$ cat src/rtl/uart_rx.sv
// uart_rx: 8N1 UART receiver with a valid/ready holding register.
// The serial line is synchronised into the clk domain and bit timing is
// re-derived from each start edge with a local baud counter.
// Optional feature: define UART_RX_PARITY_EN to insert an even-parity bit
// between the data bits and the stop bit. Without it, o_parity_err is tied to 0.

module uart_rx #(
    parameter int CLKS_PER_BIT = 500,
    parameter int SYNC_STAGES  = 2
) (
    input  logic       i_clk,
    input  logic       i_reset,
    input  logic       i_rx,
    output logic [7:0] o_rx_data,
    output logic       o_rx_valid,
    input  logic       i_rx_ready,
    output logic       o_frame_err,
    output logic       o_overrun,
    output logic       o_parity_err,
    output logic       o_busy
);

    localparam int CW = $clog2(CLKS_PER_BIT);
    localparam logic [CW-1:0] LP_BIT_LAST  = CW'(CLKS_PER_BIT - 1);
    // The edge-detect cycle and the IDLE->START cycle already cover two of
    // the half-bit cycles, so START compares against half-2.
    localparam logic [CW-1:0] LP_HALF_LAST = CW'((CLKS_PER_BIT / 2) - 2);

    typedef enum logic [2:0] {
        ST_IDLE   = 3'd0,
        ST_START  = 3'd1,
        ST_DATA   = 3'd2,
`ifdef UART_RX_PARITY_EN
        ST_PARITY = 3'd3,
`endif
        ST_STOP   = 3'd4
    } state_t;

    logic [SYNC_STAGES-1:0] r_sync;
    logic                   r_rx_prev;
    logic                   w_rx_s;
    logic                   w_fall;
    logic                   w_bit_tick;

    state_t                 r_state;
    logic [CW-1:0]          r_cnt;
    logic [2:0]             r_bit_idx;
    logic [7:0]             r_shift;
    logic                   r_stop_seen;
    logic                   r_stop_bit;

    logic [7:0]             r_rx_data;
    logic                   r_rx_valid;
    logic                   r_frame_err;
    logic                   r_overrun;
    logic                   r_busy;

`ifdef UART_RX_PARITY_EN
    logic                   r_par_bad;
    logic                   r_parity_err;

    // Even parity: the parity bit makes the total count of ones even.
    function automatic logic even_parity(input logic [7:0] d);
        return ^d;
    endfunction

    assign o_parity_err = r_parity_err;
`else
    assign o_parity_err = 1'b0;
`endif

    assign w_rx_s     = r_sync[SYNC_STAGES-1];
    assign w_fall     = r_rx_prev & ~w_rx_s;
    assign w_bit_tick = (r_cnt == LP_BIT_LAST);

    assign o_rx_data   = r_rx_data;
    assign o_rx_valid  = r_rx_valid;
    assign o_frame_err = r_frame_err;
    assign o_overrun   = r_overrun;
    assign o_busy      = r_busy;

    // Metastability synchroniser for rx plus a delayed copy for edge detection.
    always_ff @(posedge i_clk or negedge i_reset) begin
        if (!i_reset) begin
            r_sync    <= '1;
            r_rx_prev <= 1'b1;
        end else begin
            r_sync    <= {r_sync[SYNC_STAGES-2:0], i_rx};
            r_rx_prev <= w_rx_s;
        end
    end

    // Receive FSM, baud counter, deframing and the output holding register.
    always_ff @(posedge i_clk or negedge i_reset) begin
        if (!i_reset) begin
            r_state     <= ST_IDLE;
            r_cnt       <= '0;
            r_bit_idx   <= 3'd0;
            r_shift     <= 8'h00;
            r_stop_seen <= 1'b0;
            r_stop_bit  <= 1'b0;
            r_rx_data   <= 8'h00;
            r_rx_valid  <= 1'b0;
            r_frame_err <= 1'b0;
            r_overrun   <= 1'b0;
            r_busy      <= 1'b0;
`ifdef UART_RX_PARITY_EN
            r_par_bad    <= 1'b0;
            r_parity_err <= 1'b0;
`endif
        end else begin
            // Error flags are single-cycle pulses.
            r_frame_err <= 1'b0;
            r_overrun   <= 1'b0;
`ifdef UART_RX_PARITY_EN
            r_parity_err <= 1'b0;
`endif
            // Consumer handshake; a simultaneous load below overrides this.
            if (r_rx_valid && i_rx_ready) begin
                r_rx_valid <= 1'b0;
            end else begin
                r_rx_valid <= r_rx_valid;
            end

            case (r_state)
                ST_IDLE: begin
                    r_cnt       <= '0;
                    r_stop_seen <= 1'b0;
`ifdef UART_RX_PARITY_EN
                    r_par_bad   <= 1'b0;
`endif
                    if (w_fall) begin
                        r_state <= ST_START;
                        r_busy  <= 1'b1;
                    end else begin
                        r_busy  <= 1'b0;
                    end
                end

                ST_START: begin
                    if (r_cnt == LP_HALF_LAST) begin
                        r_cnt <= '0;
                        if (w_rx_s) begin
                            // Line went back high before mid-start: glitch.
                            r_state <= ST_IDLE;
                            r_busy  <= 1'b0;
                        end else begin
                            r_state   <= ST_DATA;
                            r_bit_idx <= 3'd0;
                        end
                    end else begin
                        r_cnt <= r_cnt + CW'(1);
                    end
                end

                ST_DATA: begin
                    if (w_bit_tick) begin
                        r_cnt              <= '0;
                        r_shift[r_bit_idx] <= w_rx_s;
                        if (r_bit_idx == 3'd7) begin
`ifdef UART_RX_PARITY_EN
                            r_state <= ST_PARITY;
`else
                            r_state <= ST_STOP;
`endif
                        end else begin
                            r_bit_idx <= r_bit_idx + 3'd1;
                        end
                    end else begin
                        r_cnt <= r_cnt + CW'(1);
                    end
                end

`ifdef UART_RX_PARITY_EN
                ST_PARITY: begin
                    if (w_bit_tick) begin
                        r_cnt     <= '0;
                        r_par_bad <= (w_rx_s != even_parity(r_shift));
                        r_state   <= ST_STOP;
                    end else begin
                        r_cnt <= r_cnt + CW'(1);
                    end
                end
`endif

                ST_STOP: begin
                    if (r_stop_seen) begin
                        // Stop bit was sampled last cycle: resolve the frame.
                        r_state     <= ST_IDLE;
                        r_busy      <= 1'b0;
                        r_stop_seen <= 1'b0;
`ifdef UART_RX_PARITY_EN
                        if (r_par_bad) begin
                            r_parity_err <= 1'b1;
                        end else
`endif
                        if (!r_stop_bit) begin
                            r_frame_err <= 1'b1;
                        end else if (r_rx_valid && !i_rx_ready) begin
                            r_overrun <= 1'b1;
                        end else begin
                            r_rx_data  <= r_shift;
                            r_rx_valid <= 1'b1;
                        end
                    end else if (w_bit_tick) begin
                        r_cnt       <= '0;
                        r_stop_seen <= 1'b1;
                        r_stop_bit  <= w_rx_s;
                    end else begin
                        r_cnt <= r_cnt + CW'(1);
                    end
                end

                default: begin
                    r_state <= ST_IDLE;
                    r_cnt   <= '0;
                    r_busy  <= 1'b0;
                end
            endcase
        end
    end

endmodule

$ cat config.mk
export PLATFORM = ihp-sg13g2
export DESIGN_NAME = uart_rx
export DESIGN_NICKNAME = d
export VERILOG_FILES = /design/src/rtl/uart_rx.sv
export SDC_FILE = /design/constraint.sdc
export NUM_CORES = 1
export LEC_CHECK = 0
export BUFFER_PORTS_ARGS = -buffer_cell sg13g2_buf_2
export CORE_MARGIN = 24
export CORE_UTILIZATION = 52
export DETAILED_ROUTE_END_ITERATION = 7
export PLACE_DENSITY = 0.72
export SYNTH_ARGS = -nofsm -noshare
export SYNTH_HDL_FRONTEND = slang
export SYNTH_SLANG_ARGS = --single-unit
$ cat constraint.sdc
create_clock -name i_clk -period 3.4 [get_ports i_clk]
set_input_delay 0.51 -clock i_clk [delete_from_list [all_inputs] [get_ports i_clk]]
set_output_delay 0.51 -clock i_clk [all_outputs]
set_load 0.1 [all_outputs]
==> results by group, run 1 <==
Finish
  – Share of layout cells above drive strength 1: 14.6%
  – # diodes: 0
  – Fin cells: 192
  – Final Net Count: 198
  – P&R area growth vs syn: 7.98%

Routing
  – Routed len/inst: 25.6 um
  – DRC errors left: 0
  – Final WL: 4910 um
  – Post-detailed-route count of antenna-violating nets: 0
  – 1st-iter DRT viols: 64
  – First-pass detailed-route iteration total: 4
  – Via density: 6.35
  – Vias: 1219

Logic synthesis
  – Syn Inst Count: 166
  – Sequential fraction of the synthesis area: 59.0%
  – Post-synth top cells: 40 x dfrbpq_1, 17 x nor2_1, 16 x mux2_1
  – Top-area cell type share of the netlist area: 59.0%
  – Yosys warns: 1
  – Mapped Avg Cell Area: 20.0 um^2
  – Prevailing post-synth register cell: dfrbpq_1
  – Synth area leader: dfrbpq_1
  – Post-Syn Nets: 170
  – Yosys reg bits: 40
  – Syn Std Cell Area: 3320 um^2
  – Most frequent cell after synthesis: dfrbpq_1
  – Cell variety after synth: 28
  – Synth area leaders: dfrbpq_1 59%, mux2_1 8.7%, nor2_1 3.7%

Worst setup path
  – Critical Path Max Stage Delay: 0.30 ns
  – Setup crit start kind: flop
  – Data required, critical path: 3.51 ns
  – Critical-path cell list: nand4_1, or4_1, buf_1, or2_1, nor4_2, mux2_1
  – CP Capture Type: flop
  – Setup Crit Path Kind: flop to flop
  – Crit path max-delay family: simple AND/OR/NAND/NOR gates
  – Crit-path max FO: 6
  – Worst EP arrival: 1.61 ns
  – Slowest CP cell: or4_1
  – CP bufs+invs: 1

Timing
  – F_max: 665 MHz
  – Max-fanout violation count: 0
  – Tightest Pin Transition: 0.458 ns
  – Fin. max-slew vios: 0
  – Final Setup Violations: 0
  – Tmin final: 1.50 ns
  – Setup TNS: 0 ns
  – Worst Clk Skew: 0.00351 ns
  – Count of final hold-check violations: 0
  – Final WS setup: 1.90 ns
  – Max_slew headroom: 81.7%
  – RSZ-0062 raised after global routing: no
  – Crit share post-route: 44.2%

Global routing
  – Grt ovf: 0
  – Largest net degree at the start of global routing: 9
  – Vias in the first global route: 1285
  – Overall routing resource usage: 4.49%
  – Initial antenna violation count: 0
  – First-pass GRT wire length: 7870 um

Floorplanning
  – Placement Rows: 20
  – Die area: 16400 um^2
  – Starting Density: 55.1%
  – Core footprint: 6020 um^2
  – # IOs: 17
  – # Taps: 0
  – DIE WIDTH: 128 um
  – Die height: 128 um

Placed design
  – Placed cells: 183
  – Dpl ws: 1.92 ns
  – HPWL after detailed placement: 3720 um
  – IO buf count: 15
  – RD Place Congestion: 0.474

Power and ir drop
  – PwrDens: 284 nW/um^2
  – VDD IR max: 1890 uV
  – LEAKAGE: 168 nW

Clock network
  – Clock H-tree levels: 3
  – CTS tree: built
  – Reg clk slew, reported paths: 0.04 ns
  – Inserted Clock Buffers: 9
  – Root buffer cell: buf_4
  – Post-CTS Hold Buffers: 0
  – Sink Count: 40
  – Clk Latency, worst-skew pair: 0.22 ns
  – Setup Buffers After CTS: 0
  – Longest Clk Path Bufs: 2
  – Resized Gates After CTS: 0

Worst hold path
  – Min-delay worst type: flop to flop

Run
  – # Max-Cap Violations: 0

Status
  – Status: complete, no violations
## final timing paths
| kind | startpoint | endpoint | depth (start not counted) | slack, ns |
|---|---|---|---|---|
| worst max-delay path | r_cnt[5] | r_shift[3] | 6 | 1.90 |
| min in group asynchronous | i_reset | r_sync[1] | 1 | 0.51 |
| max in group asynchronous | i_reset | o_rx_data[5] | 4 | 2.15 |
| worst min-delay path | r_sync[0] | r_sync[1] | 0 | 0.20 |
| worst max register to register | r_cnt[5] | r_shift[3] | 6 | 1.90 |
| worst min register to register | r_sync[0] | r_sync[1] | 0 | 0.20 |
## per-stage QoR
step	instance area (um^2)	total power [mW]	utilization, %	hold WS, ns
after floorplan	3320	0.795	-	0.184
after global placement	3450	0.827	57.3	0.188
after detailed placement	3450	0.831	57.3	0.192
after CTS	3590	1.03	59.5	0.204
after global routing	3590	1.06	59.5	0.211
final	3590	1.02	59.5	0.201
## worst register-to-register path, stage by stage (launching register included)
cell	delay (ns)
dfrbpq_1	0.21
nand4_1	0.19
or4_1	0.30
buf_1	0.14
or2_1	0.20
nor4_2	0.16
mux2_1	0.19
## kinds of logic (layout without fill, tap and decap cells)
group / count (synthesis) / in the layout / synth area share [%]
compound gates: 19 / 19 / 5.46
simple gates: 67 / 67 / 19.5
other cells: 1 / 1 / 0.219
xor+xnor: 9 / 9 / 3.93
buf+inv: 14 / 40 / 3.11
mux: 16 / 16 / 8.74
flops: 40 / 40 / 59.0
## area by class of cell
cell class,count,area (um^2)
timing repair buffer,23,194
sequential,40,1960
tie,1,7.26
multi-input combinational,111,1250
fill,313,2440
inverter,8,43.5
clock buffer,9,131
## flip-flops by register name, summed over array words and instances, names as in the netlist
signal,flops
r_cnt,9
r_sync,2
o_rx_valid,1
r_stop_bit,1
o_rx_data,8
o_frame_err,1
r_rx_prev,1
o_overrun,1
o_busy,1
r_bit_idx,3
r_state,3
r_shift,8
r_stop_seen,1
## cells in the final DEF (no fill, tap or decap), drive strengths merged, types with 5 or more instances in the layout
cell type,n
inv,8
nand4,5
nor2,17
and2,6
nand2,9
buf,32
nand3,6
o21ai,11
mux2,16
nor4,7
a21oi,5
xnor2,7
dfrbpq,40
## report_power, final
part	switching, mW	internal, mW	total [mW]
clock	0.0985	0.0969	0.196
sequential	0.0240	0.676	0.700
combinational	0.0868	0.0375	0.124
## metal layers
metal,vias to the layer above,GRT usage [%],wire length (um)
Metal1,659,-,-
Metal2,551,11.5,2620
Metal3,9,6.96,2220
Metal4,0,0,71
Metal5,-,0,0
Note: power is estimated with default switching activity, not from simulation.
==> inputs of run 2 (changes only) <==
--- a/config.mk
+++ b/config.mk
@@ -9,7 +9,7 @@
 export CORE_MARGIN = 24
 export CORE_UTILIZATION = 52
 export DETAILED_ROUTE_END_ITERATION = 7
-export PLACE_DENSITY = 0.72
+export PLACE_DENSITY = 0.75
 export SYNTH_ARGS = -nofsm -noshare
 export SYNTH_HDL_FRONTEND = slang
 export SYNTH_SLANG_ARGS = --single-unit
==> constraint.sdc (replaced) <==
create_clock -name i_clk -period 1.3 [get_ports i_clk]
set_input_delay 0.195 -clock i_clk [delete_from_list [all_inputs] [get_ports i_clk]]
set_output_delay 0.195 -clock i_clk [all_outputs]
set_load 0.1 [all_outputs]
==> run 2 against run 1 <==
Against the previous run: the flow now finishes with violations (negative setup slack); setup slack got worse by 1.9 ns; cell area increased by 4.8%; sequential power increased to 2.6 times the previous value; via count increased by 12%; sequential cell count unchanged; combinational power increased to 3.0 times the previous value; utilization increased by 2.9 points; clock-buffer cell count unchanged; clock skew increased by 0.00054 ns; cell count increased by 8.9%; largest power group unchanged; die area unchanged; critical endpoint unchanged; register-to-register slack got worse by 1.9 ns.
==> results by group, run 2 (synthesized netlist as in run 1, its figures left out) <==
Clock network
  – Inserted Clock Buffers: 9 (unchanged)
  – Sink Count: 40 (unchanged)
  – Reg clk slew, reported paths: 0.04 ns (about the same)
  – Longest Clk Path Bufs: 2 (unchanged)
  – Clock H-tree levels: 3 (unchanged)
  – Clk Latency, worst-skew pair: 0.22 ns (about the same)
  – Post-CTS Hold Buffers: 0 (unchanged)
  – Root buffer cell: buf_4
  – CTS tree: built

Finish
  – Largest register FFs: 9 (unchanged)
  – Final Net Count: 215 (+8.6%)
  – P&R area growth vs syn: 13.2%
  – # diodes: 0 (unchanged)
  – Most common cell after layout, fill and taps aside: dfrbpq_1
  – Multi-input logic area: 1280 um^2 (+2.3%)
  – Share of layout cells above drive strength 1: 19.1% (+4.6 points)
  – Fillers: 288 (-8.0%)
  – Post-route cell area: 3760 um^2 (+4.8%)
  – Largest reg by FF count: r_cnt
  – Sequential cell area: 1970 um^2 (+0.37%)
  – Most frequent cells in the layout: 36 x dfrbpq_1, 21 x buf_1, 18 x buf_2, 17 x nor2_1, 16 x mux2_1
  – Final core utilization: 62.4% (+2.9 points)

Floorplanning
  – Core footprint: 6020 um^2 (unchanged)
  – Starting Density: 55.1% (unchanged)
  – # IOs: 17 (unchanged)
  – DIE WIDTH: 128 um (unchanged)
  – Die area: 16400 um^2 (unchanged)
  – # Taps: 0 (unchanged)
  – Placement Rows: 20 (unchanged)
  – Die height: 128 um (unchanged)

Global routing
  – Overall routing resource usage: 4.86% (+0.37 points)
  – Largest net degree at the start of global routing: 9 (unchanged)
  – GR Util Metal2: 12.4% (+0.89 points)
  – First-pass GRT wire length: 8690 um (+10%)
  – Initial antenna violation count: 0 (unchanged)
  – Grt ovf: 0 (unchanged)
  – Metal3 Use GR: 7.43% (+0.46 points)
  – Vias in the first global route: 1424 (+11%)
  – Metal4 Use GR: 0.201% (+0.20 points)
  – Busiest layer in global routing: Metal2

Power and ir drop
  – VDD IR max: 4150 uV (+120%)
  – Clock share of power: 18.6% (-0.6 points)
  – LEAKAGE: 163 nW (-3.4%)
  – Switch Pwr: 0.561 mW (+170%)
  – Logic pwr share: 13.6% (+1.4 points)
  – Switching power share of the total: 20.8% (+0.29 points)
  – Part of the power in registers: 67.8% (-0.8 points)
  – Int Pwr: 2.13 mW (+160%)
  – PwrDens: 717 nW/um^2 (+150%)

Routing
  – Routed len/inst: 25.6 um (+0.17%)
  – Via density: 6.56 (+3.2%)
  – 1st-iter DRT viols: 96 (+50%)
  – First-pass detailed-route iteration total: 4 (unchanged)
  – Final WL: 5360 um (+9.0%)
  – Vias: 1370 (+12%)
  – Post-detailed-route count of antenna-violating nets: 0 (unchanged)
  – DRC errors left: 0 (unchanged)

Timing
  – RSZ-0062 raised after global routing: yes
  – Max-fanout violation count: 0 (unchanged)
  – Setup TNS: -0.00607 ns (-0.00607 ns)
  – Fin. max-slew vios: 0 (unchanged)
  – F_max: 766 MHz (+15%)
  – Hold slack: 0.0783 ns (-0.122 ns)
  – Tmin final: 1.31 ns (-0.198 ns)
  – Worst Clk Skew: 0.00405 ns (+0.000541 ns)
  – Max_slew headroom: 87.9% (+6.1 points)
  – Final Setup Violations: 1 (+1)
  – Crit share post-route: 100% (+56 points)
  – Tightest Pin Transition: 0.305 ns (-0.153 ns)
  – Final WS setup: -0.00607 ns (-1.90 ns)
  – Count of final hold-check violations: 0 (unchanged)

Worst setup path
  – Worst r2r path cells: 5 (-1)
  – FF-to-FF End: r_shift[3]
  – Worst R2R Start: r_cnt[7]
  – R2r setup slk: -0.006 ns (-1.90 ns)
  – Setup crit start kind: flop
  – CP Depth: 5 (-1)
  – Critical-path cell list: nand4_1, or4_1, or2_2, nor4_2, mux2_1
  – CP Capture Type: flop
  – Slowest CP cell: or4_1
  – Worst EP arrival: 1.41 ns (-0.20 ns)
  – CP bufs+invs: 0 (-1)
  – CP Capture Point: r_shift[3]
  – Data required, critical path: 1.41 ns (-2.10 ns)
  – Crit. Startpoint: r_cnt[7]
  – Critical Path Max Stage Delay: 0.26 ns (-0.04 ns)
  – Setup Crit Path Kind: flop to flop
  – Crit-path max FO: 6 (unchanged)
  – Crit path max-delay family: simple AND/OR/NAND/NOR gates

Placed design
  – HPWL after detailed placement: 4000 um (+7.4%)
  – Placed cell areas: 3540 um^2 (+2.4%)
  – RD Place Congestion: 0.457 (-3.6%)
  – IO buf count: 15 (unchanged)
  – Dpl ws: -0.0129 ns (-1.94 ns)

Status
  – Status: finished, violations left
  – Failing checks: negative setup slack

Worst hold path
  – Min-delay worst type: input pin to flop

Run
  – # Max-Cap Violations: 0 (unchanged)
==> run 2: cell types whose count changed in the layout (fill, tap and decap cells not counted), sizes merged <==
cell and change:
buf +17
==> run 2: how the worst min path moves through the flow <==
| stage | from | to | slack [ns] | depth (start not counted) |
|---|---|---|---|---|
| after floorplan | r_sync[0] | r_sync[1] | 0.18 | 0 |
| after global placement | r_sync[0] | r_sync[1] | 0.19 | 0 |
| after detailed placement | r_sync[0] | r_sync[1] | 0.19 | 0 |
| after CTS | i_rx | r_sync[0] | 0.07 | 2 |
| after global routing | i_rx | r_sync[0] | 0.05 | 2 |
| final | i_rx | r_sync[0] | 0.08 | 2 |
==> run 2: what timing repair did <==
| item | CTS | global route |
|---|---|---|
| pin swaps | 1 | 4 |
| gates resized for setup | 1 | 8 |
| setup buffers | 0 | 7 |
| setup endpoints to repair | 1 | 12 |
==> run 2: per-stage QoR <==
step,power (mW),cells
floorplan,2.08,166
global placement,2.18,193
detailed placement,2.20,193
CTS,2.71,202
global route,2.81,209
finish,2.70,209
==> run 2: worst reg2reg max path, stage by stage, from the launching register on <==
cell and delay, ns:
dfrbpq_2 0.19, nand4_1 0.15, or4_1 0.26, or2_2 0.19, nor4_2 0.19, mux2_1 0.20
==> run 2: final cells by class <==
class	instances	area share (%)
multi-input cells	111	34.0
repair buffers	40	8.79
tie cells	1	0.193
flip-flops and latches	40	52.3
inverters	8	1.16
clock buffers	9	3.48
==> run 2: routing by layer <==
| metal | wire length (um) | up-vias |
|---|---|---|
| Metal5 | 8 | - |
| Metal4 | 201 | 4 |
| Metal3 | 2340 | 43 |
| Metal2 | 2810 | 631 |
| Metal1 | - | 692 |
==> run 2: power by group through the flow <==
stage               combinational, mW  clock, mW  sequential, mW
global route                    0.404      0.573            1.83
global placement                0.340          0            1.84
detailed placement              0.358          0            1.84
finish                          0.366      0.503            1.83
CTS                             0.361      0.523            1.82
floorplan                       0.190          0            1.89
